<file path="src/rtl/i2s_receiver_if.sv">
// I2S receiver bus: serial word-select/data in, recovered stereo samples and status out.
interface i2s_receiver_if #(
  parameter int SAMPLE_WIDTH = 16
);
  logic                    i_word_select;
  logic                    i_sound_bit_in;
  logic [SAMPLE_WIDTH-1:0] o_left_sample;
  logic [SAMPLE_WIDTH-1:0] o_right_sample;
  logic                    o_sample_valid;
  logic                    o_frame_error;
  logic                    o_locked;

  modport master (
    output i_word_select,
    output i_sound_bit_in,
    input  o_left_sample,
    input  o_right_sample,
    input  o_sample_valid,
    input  o_frame_error,
    input  o_locked
  );

  modport slave (
    input  i_word_select,
    input  i_sound_bit_in,
    output o_left_sample,
    output o_right_sample,
    output o_sample_valid,
    output o_frame_error,
    output o_locked
  );
endinterface

</file>
<file path="src/rtl/i2s_receiver.sv">
// I2S receiver: aligns to word_select transitions and captures the first SAMPLE_WIDTH
// bits of each channel word, publishing a left/right pair once the right word is complete.
module i2s_receiver #(
  parameter int SAMPLE_WIDTH = 16
) (
  input  logic          i_serial_clk,
  input  logic          i_reset,
  i2s_receiver_if.slave i2s
);
  localparam int            CW     = $clog2(SAMPLE_WIDTH + 1);
  localparam logic [CW-1:0] C_FULL = CW'(SAMPLE_WIDTH);
  localparam logic [CW-1:0] C_LAST = CW'(SAMPLE_WIDTH - 1);

  typedef enum logic [1:0] {
    S_HUNT  = 2'd0,
    S_LEFT  = 2'd1,
    S_RIGHT = 2'd2
  } state_t;

  state_t                  r_state;
  state_t                  w_state_next;
  logic                    r_ws_prev;
  logic [CW-1:0]           r_cnt;
  logic [CW-1:0]           w_cnt_next;
  logic [SAMPLE_WIDTH-1:0] r_shift;
  logic [SAMPLE_WIDTH-1:0] w_shift_next;
  logic [SAMPLE_WIDTH-1:0] r_left_hold;
  logic [SAMPLE_WIDTH-1:0] w_left_hold_next;
  logic [SAMPLE_WIDTH-1:0] r_left_sample;
  logic [SAMPLE_WIDTH-1:0] w_left_sample_next;
  logic [SAMPLE_WIDTH-1:0] r_right_sample;
  logic [SAMPLE_WIDTH-1:0] w_right_sample_next;
  logic                    r_sample_valid;
  logic                    w_sample_valid_next;
  logic                    r_frame_error;
  logic                    w_frame_error_next;
  logic                    r_locked;

  logic                    w_trans;
  logic                    w_fall;
  logic                    w_rise;
  logic                    w_bit_taken;
  logic                    w_word_done;
  logic                    w_word_full;
  logic [SAMPLE_WIDTH-1:0] w_shift_in;

  assign w_trans     = i2s.i_word_select ^ r_ws_prev;
  assign w_fall      = w_trans & ~i2s.i_word_select;
  assign w_rise      = w_trans & i2s.i_word_select;
  assign w_bit_taken = (r_cnt != C_FULL);
  // The bit on this edge is the SAMPLE_WIDTH-th of the word; a saturated counter already has them all.
  assign w_word_done = (r_cnt == C_LAST);
  assign w_word_full = w_word_done | ~w_bit_taken;
  assign w_shift_in  = {r_shift[SAMPLE_WIDTH-2:0], i2s.i_sound_bit_in};

  // State, datapath and registered outputs
  always_ff @(posedge i_serial_clk or posedge i_reset) begin
    if (i_reset) begin
      r_state        <= S_HUNT;
      r_ws_prev      <= 1'b0;
      r_cnt          <= {CW{1'b0}};
      r_shift        <= {SAMPLE_WIDTH{1'b0}};
      r_left_hold    <= {SAMPLE_WIDTH{1'b0}};
      r_left_sample  <= {SAMPLE_WIDTH{1'b0}};
      r_right_sample <= {SAMPLE_WIDTH{1'b0}};
      r_sample_valid <= 1'b0;
      r_frame_error  <= 1'b0;
      r_locked       <= 1'b0;
    end else begin
      r_state        <= w_state_next;
      r_ws_prev      <= i2s.i_word_select;
      r_cnt          <= w_cnt_next;
      r_shift        <= w_shift_next;
      r_left_hold    <= w_left_hold_next;
      r_left_sample  <= w_left_sample_next;
      r_right_sample <= w_right_sample_next;
      r_sample_valid <= w_sample_valid_next;
      r_frame_error  <= w_frame_error_next;
      r_locked       <= (w_state_next != S_HUNT);
    end
  end

  // Next-state, word capture and pulse generation
  always_comb begin
    w_state_next        = r_state;
    w_cnt_next          = r_cnt;
    w_shift_next        = r_shift;
    w_left_hold_next    = r_left_hold;
    w_left_sample_next  = r_left_sample;
    w_right_sample_next = r_right_sample;
    w_sample_valid_next = 1'b0;
    w_frame_error_next  = 1'b0;

    case (r_state)
      S_HUNT: begin
        if (w_fall) begin
          w_state_next = S_LEFT;
          w_cnt_next   = {CW{1'b0}};
        end else begin
          w_state_next = S_HUNT;
        end
      end

      S_LEFT: begin
        if (w_bit_taken) begin
          w_shift_next = w_shift_in;
          w_cnt_next   = r_cnt + CW'(1);
        end else begin
          w_cnt_next = r_cnt;
        end
        if (w_word_done) begin
          w_left_hold_next = w_shift_in;
        end else begin
          w_left_hold_next = r_left_hold;
        end
        if (w_rise) begin
          w_cnt_next = {CW{1'b0}};
          if (w_word_full) begin
            w_state_next = S_RIGHT;
          end else begin
            // A 1-bit word right after an error must not stretch the pulse to two cycles.
            w_state_next       = S_HUNT;
            w_frame_error_next = ~r_frame_error;
          end
        end else begin
          w_state_next = S_LEFT;
        end
      end

      S_RIGHT: begin
        if (w_bit_taken) begin
          w_shift_next = w_shift_in;
          w_cnt_next   = r_cnt + CW'(1);
        end else begin
          w_cnt_next = r_cnt;
        end
        if (w_word_done) begin
          w_left_sample_next  = r_left_hold;
          w_right_sample_next = w_shift_in;
          w_sample_valid_next = 1'b1;
        end else begin
          w_sample_valid_next = 1'b0;
        end
        if (w_fall) begin
          w_cnt_next   = {CW{1'b0}};
          w_state_next = S_LEFT;
          if (w_word_full) begin
            w_frame_error_next = 1'b0;
          end else begin
            w_frame_error_next = ~r_frame_error;
          end
        end else begin
          w_state_next = S_RIGHT;
        end
      end

      default: begin
        w_state_next = S_HUNT;
        w_cnt_next   = {CW{1'b0}};
      end
    endcase
  end

  assign i2s.o_left_sample  = r_left_sample;
  assign i2s.o_right_sample = r_right_sample;
  assign i2s.o_sample_valid = r_sample_valid;
  assign i2s.o_frame_error  = r_frame_error;
  assign i2s.o_locked       = r_locked;
endmodule

</file>
<file path="src/flat_wrapper.sv">
// flat-port wrapper written by rule: the top's interface ports become plain ports
module i2s_receiver_flat 
#(
  parameter int SAMPLE_WIDTH = 16
)
  (i_serial_clk, i_reset, i2s_i_word_select, i2s_i_sound_bit_in, i2s_o_left_sample, i2s_o_right_sample, i2s_o_sample_valid, i2s_o_frame_error, i2s_o_locked);
  i2s_receiver_if #(.SAMPLE_WIDTH(SAMPLE_WIDTH)) i2s_i ();
  input  logic i_serial_clk;
  input  logic i_reset;
  input wire logic [$bits(i2s_i.i_word_select)-1:0] i2s_i_word_select;
  input wire logic [$bits(i2s_i.i_sound_bit_in)-1:0] i2s_i_sound_bit_in;
  output wire logic [$bits(i2s_i.o_left_sample)-1:0] i2s_o_left_sample;
  output wire logic [$bits(i2s_i.o_right_sample)-1:0] i2s_o_right_sample;
  output wire logic [$bits(i2s_i.o_sample_valid)-1:0] i2s_o_sample_valid;
  output wire logic [$bits(i2s_i.o_frame_error)-1:0] i2s_o_frame_error;
  output wire logic [$bits(i2s_i.o_locked)-1:0] i2s_o_locked;
  assign i2s_i.i_word_select = i2s_i_word_select;
  assign i2s_i.i_sound_bit_in = i2s_i_sound_bit_in;
  assign i2s_o_left_sample = i2s_i.o_left_sample;
  assign i2s_o_right_sample = i2s_i.o_right_sample;
  assign i2s_o_sample_valid = i2s_i.o_sample_valid;
  assign i2s_o_frame_error = i2s_i.o_frame_error;
  assign i2s_o_locked = i2s_i.o_locked;
  i2s_receiver #(.SAMPLE_WIDTH(SAMPLE_WIDTH)) u_core (.i_serial_clk(i_serial_clk), .i_reset(i_reset), .i2s(i2s_i));
endmodule
</file>
<file path="config.mk">
export PLATFORM = asap7
export DESIGN_NAME = i2s_receiver_flat
export DESIGN_NICKNAME = d
export VERILOG_FILES = /design/src/rtl/i2s_receiver_if.sv /design/src/rtl/i2s_receiver.sv /design/src/flat_wrapper.sv
export SDC_FILE = /design/constraint.sdc
export NUM_CORES = 1
export LEC_CHECK = 0
export ABC_AREA = 0
export BUFFER_PORTS_ARGS = -buffer_cell BUFx2_ASAP7_75t_R
export CORE_MARGIN = 0.75
export CORE_UTILIZATION = 54
export CORNER = BC
export CTS_BUF_LIST = BUFx2_ASAP7_75t_R
export DETAILED_ROUTE_END_ITERATION = 7
export PLACE_DENSITY = 0.74
export SLEW_MARGIN = 15
export SYNTH_ARGS = -nofsm -noshare
export SYNTH_HDL_FRONTEND = slang
export SYNTH_SLANG_ARGS = --single-unit
</file>
<file path="constraint.sdc">
# times in ps, capacitances in fF
create_clock -name i_serial_clk -period 220 [get_ports i_serial_clk]
set_input_delay 22 -clock i_serial_clk [delete_from_list [all_inputs] [get_ports i_serial_clk]]
set_output_delay 22 -clock i_serial_clk [all_outputs]
set_load 2 [all_outputs]
</file>
# Yosys cells after proc, flatten, opt, wreduce, memory -nomap -nowiden

Cells that the tools add are included.

Register bits after elaboration: 74
Bits in latches: 0
Bits in writable memories: 0
ROM bits: 0
Input port bits: 4
Output and inout port bits: 35
Word-level logic and storage cells: 45
Memories kept: 0

Add/sub/neg operators: 1
Multipliers: 0
Divide/modulo/power cells: 0
Order comparisons: 0
Equal/unequal tests: 5
Shift-type cells: 0
Muxes and demuxes: 16
Bitwise operators: 7
Reduce and logical (&&, ||, !) cells: 6

Operators with widths:

| kind                | count |
|---|---|
| $mux 5              | 4 |
| $pmux 5 s3          | 1 |
| $mux 1              | 6 |
| $mux 2              | 3 |
| $pmux 2 s3          | 1 |
| $reduce_and 2->1    | 3 |
| $add 5x1->5 const B | 1 |
| $eq 5x4->1 const B  | 1 |
| $ne 5x5->1 const B  | 1 |
| $not 1->1           | 3 |
| $and 1x1->1         | 2 |
| $eq 2x1->1 const B  | 1 |
| $eq 2x2->1 const B  | 1 |
| $logic_not 2->1     | 1 |
| $ne 2x1->1 const B  | 1 |
| $pmux 1 s2          | 1 |
| $reduce_bool 2->1   | 1 |
| $reduce_or 2->1     | 1 |
| $or 1x1->1          | 1 |
| $xor 1x1->1         | 1 |

# Logic depth before layout (Yosys ltp)

Word-level depth: 7
Depth in mapped cells: 7
Mapped depth without buffers: 5

# Worst setup path before layout

No wires, ideal clock.

Path type: reg-to-reg
From: reg u_core.r_state[0]
To: reg u_core.r_left_hold[10]
Library setup time: 15.1 ps
Data arrival time: 163.6 ps
Data required time: 204.9 ps
Slack: 41.3 ps
Cell stages (with the launch flop): 7
Buffers on the path: 1
Clock period less this slack: 178.7 ps
Cell sequence: DFFASRHQNx1 -> INVx1 -> NAND2x1 -> NOR2x1 -> BUFx3 -> AND2x2 -> AOI21x1

Longest elaborated chain between the ends: 2

Ends and longest elaborated chain:

| what                              | RTL line           | text |
|---|---|---|
| start: declaration                | i2s_receiver.sv:20 | `state_t r_state;` |
| start signal: assignment          | i2s_receiver.sv:70 | `r_state <= w_state_next;` |
| $eq 2x1->1                        | i2s_receiver.sv:94 | `case (r_state)` |
| $reduce_and 2->1 (no source line) | n/a                |  |
| end signal: assignment            | i2s_receiver.sv:63 | `r_left_hold <= {SAMPLE_WIDTH{1'b0}};` |
| end signal: assignment            | i2s_receiver.sv:74 | `r_left_hold <= w_left_hold_next;` |
| end: declaration                  | i2s_receiver.sv:27 | `logic [SAMPLE_WIDTH-1:0] r_left_hold;` |

Every way passes these cells.
A chain may end at the register's enable or synchronous reset.

# Final worst setup path

From: reg u_core.r_cnt[0]
To: reg u_core.r_shift[7]

Longest elaborated chain between the ends: 2

Ends and longest elaborated chain:

| what                              | RTL line           | text |
|---|---|---|
| start: declaration                | i2s_receiver.sv:23 | `logic [CW-1:0] r_cnt;` |
| start signal: assignment          | i2s_receiver.sv:61 | `r_cnt <= {CW{1'b0}};` |
| start signal: assignment          | i2s_receiver.sv:72 | `r_cnt <= w_cnt_next;` |
| $ne 5x5->1                        | i2s_receiver.sv:50 | `assign w_bit_taken = (r_cnt != C_FULL);` |
| $reduce_and 2->1 (no source line) | n/a                |  |
| end signal: assignment            | i2s_receiver.sv:62 | `r_shift <= {SAMPLE_WIDTH{1'b0}};` |
| end signal: assignment            | i2s_receiver.sv:73 | `r_shift <= w_shift_next;` |
| end: declaration                  | i2s_receiver.sv:25 | `logic [SAMPLE_WIDTH-1:0] r_shift;` |

Every way passes these cells.

==> flow_summary.yaml <==
global_route:
  grt_pass1_wl_um: 1270
  grt_pass1_vias: 2795
  gr-total-overflow: 0
  track_usage_pct: 8.10
  grt_max_degree: 50
floorplanning:
  core_area_um2: 86.8
  die_y_um: 11.0
  initial_core_util_pct: 55.9
  pin_count: 39
  dieArea_um2: 120
  fp-row-count: 34
  die_w_um: 11.0
clock_tree:
  clk_latency_ps: 47
  clkSlewWorstSetupHoldPaths_ps: 27
  cts_made_buffers: 9
  htreeDepth: 3
  cts-root-buf: "BUFx2"
  tritoncts: "done"
  clk_path_buf_depth: 2
  cts_setup_buffers: 0
  cts.sinks: 74
final_layout:
  drive_above_1_share_pct: 33.5
  final_cell_area_um2: 57.2
  nNetsFinal: 429
  fillers: 458
  area_growth_pct: 18.0
  fin_cells: 498
  final_util_pct: 65.9
  diodes: 0
detailed_routing:
  initialDrtViolationCount: 56
  wl_m4_um: 65
  vias: 2977
  first_pass_iters: 3
  wirelength_um: 736
  routed_via_density: 5.98
  wl_m3_um: 355
  drc: 0
  route.layer.m2.wl_um: 292
  detail_route.wl_per_cell_um: 1.48
  antenna_left: 0
timing:
  setup_viol: 0
  period_minus_slack_ps: 195
  worstMarginPinSlew_ps: 92.7
  fin_ws_ps: 24.7
  hold_ws_ps: 4.64
  slew_headroom_pct: 71.0
  finalCritPeriodShare_pct: 88.8
  drv_slew: 0
  max_clock_freq_ghz: 5.12
  tns_ps: 0
  hold_violations: 0
  rsz0062_at_grt: "false"
  skew_ps: 4.52
setup_path:
  critPathMaxFanout: 12
  required_ps: 252
  r2r_cells: 5
  critPathArrivalTime_ps: 228
  critical_path_class: "register to register"
  startpoint_type: "register"
  reg2reg_setup_slack_ps: 25
  cp-end-kind: "register"
run:
  drv_cap: 0
synthesis:
  avgSynthCellArea_um2: 0.160
  seq_area_frac_synth_pct: 57.9
  mappedNetlistArea_um2: 48.5
  yosys_warnings: 1
  netlist_instances: 303
  ys_ff_latch: 74
  ys_types: 27
power_and_ir_drop:
  max-vdd-ir-drop_mv: 4.75
  p_per_area_nw_per_um2: 15700
  p_leak_nw: 28.3
  p_total_mw: 0.898
placement:
  pre_cts_slack_ps: 31.9
  post-dp-hpwl_um: 534
  place_inst: 476
  place_congestion: 0.529
  dpl-instance-area_um2: 55.6
  port_buffers: 38
worst_hold_path:
  hold_path_depth: 3
  worst_hold_path_type: "input pin to register"
run_status:
  outcome: "finished, final reports clean"
## critical path, stage by stage (launching register included)
cell	delay (ps)
DFFASRHQNx1	58
INVx1	18
OR5x1	24
OAI21x1	37
BUFx3	32
AOI21x1	10
## where the power goes
group | leakage (nW) | switching (mW) | internal (mW)
registers | 7.83 | 0.0820 | 0.413
logic | 19.8 | 0.0856 | 0.0662
clock network | 0.685 | 0.183 | 0.0680
total | 28.3 | 0.350 | 0.548
## state kept, by name, summed over array words and instances (netlist names)
name	flops
u_core.i2s.o_locked	1
u_core.r_ws_prev	1
u_core.r_shift	15
u_core.r_state	2
u_core.i2s.o_sample_valid	1
u_core.r_left_hold	16
u_core.i2s.o_right_sample	16
u_core.i2s.o_left_sample	16
u_core.r_cnt	5
u_core.i2s.o_frame_error	1
## area by class of cell
type                    count  area (µm²)  area share [%]
repair buffers             51        3.94            6.88
multi-input cells         170        16.9            29.5
tie cells                  74        3.24            5.66
clock buffers               9       0.656            1.15
well taps                  68        1.98            3.47
flip-flops and latches     74        28.1            49.0
clock inverters             7       0.467           0.816
inverters                  45        2.00            3.49
## layer usage
layer	vias to the layer above	GRT usage, %	share of wire [%]
M7	-	0	0
M4	27	2.91	8.8
M6	0	0	0
M2	1667	18.6	40
M5	0	2.89	3.0
M3	153	15.6	48
M1	1130	-	-
## placed cells by master (no fill, tap or decap), types with 2 or more instances in the layout
cell type,n
DFFASRHQNx1,74
TIEHIx1,74
BUFx2,53
INVx1,43
NAND2x1,37
OA21x2,36
AND2x2,33
AOI21x1,30
INVx2,7
AO21x1,6
BUFx3,5
NOR2x1,4
OR3x1,4
AND4x1,4
AND3x1,3
OR5x1,2
OR2x2,2
INVx4,2
BUFx6f,2
## synthesized netlist by cell type
cell / count / area share [%]
DFFASRHQNx1: 74 / 58
INVx1: 44 / 4.0
NAND2x1: 37 / 6.7
OA21x2: 36 / 7.6
AND2x2: 33 / 6.0
AOI21x1: 30 / 7.2
AO21x1: 6 / 1.1
BUFx3: 6 / 1.1
BUFx6f: 6 / 1.8
AND4x1: 4 / 0.84
NOR2x1: 4 / 0.72
OR3x1: 4 / 0.72
AND3x1: 3 / 0.54
OR2x2: 2 / 0.36
OR5x1: 2 / 0.48
AND2x4: 1 / 0.30
AO221x1: 1 / 0.30
AO22x1: 1 / 0.27
AO22x2: 1 / 0.30
AOI211x1: 1 / 0.36
BUFx4f: 1 / 0.24
INVx2: 1 / 0.12
NOR2x2: 1 / 0.30
OA211x2: 1 / 0.24
OAI21x1: 1 / 0.24
OAI22x1: 1 / 0.30
TIEHIx1: 1 / 0.090
## final timing paths
path | startpoint | to
setup / recovery | u_core.r_cnt[0]$_DFFE_PP0P_ | u_core.r_shift[7]$_DFFE_PP0P_
hold / removal | i2s_i_word_select | u_core.r_ws_prev$_DFF_PP0_
setup reg to reg | u_core.r_cnt[0]$_DFFE_PP0P_ | u_core.r_shift[7]$_DFFE_PP0P_
hold reg to reg | u_core.r_left_hold[9]$_DFFE_PP0P_ | u_core.r_left_hold[9]$_DFFE_PP0P_
max in group asynchronous | i_reset | u_core.r_cnt[0]$_DFFE_PP0P_
min in group asynchronous | i_reset | u_core.i2s.o_left_sample[5]$_DFFE_PP0P_
## what timing repair did
action | CTS | global route
endpoints found under the hold margin | 29 | 2
hold buffers | 5 | 1
resized for setup | 0 | 0
## kinds of logic (layout without fill, tap and decap cells)
logic type      count (synthesis)  count (layout)  synth area share (%)
flops                          74              74                  57.9
compound gates                 79              79                  17.9
simple gates                   91              91                  16.9
buf+inv                        58             112                  7.22
other cells                     1              74                0.0903
(Power assumes the default switching activity.)
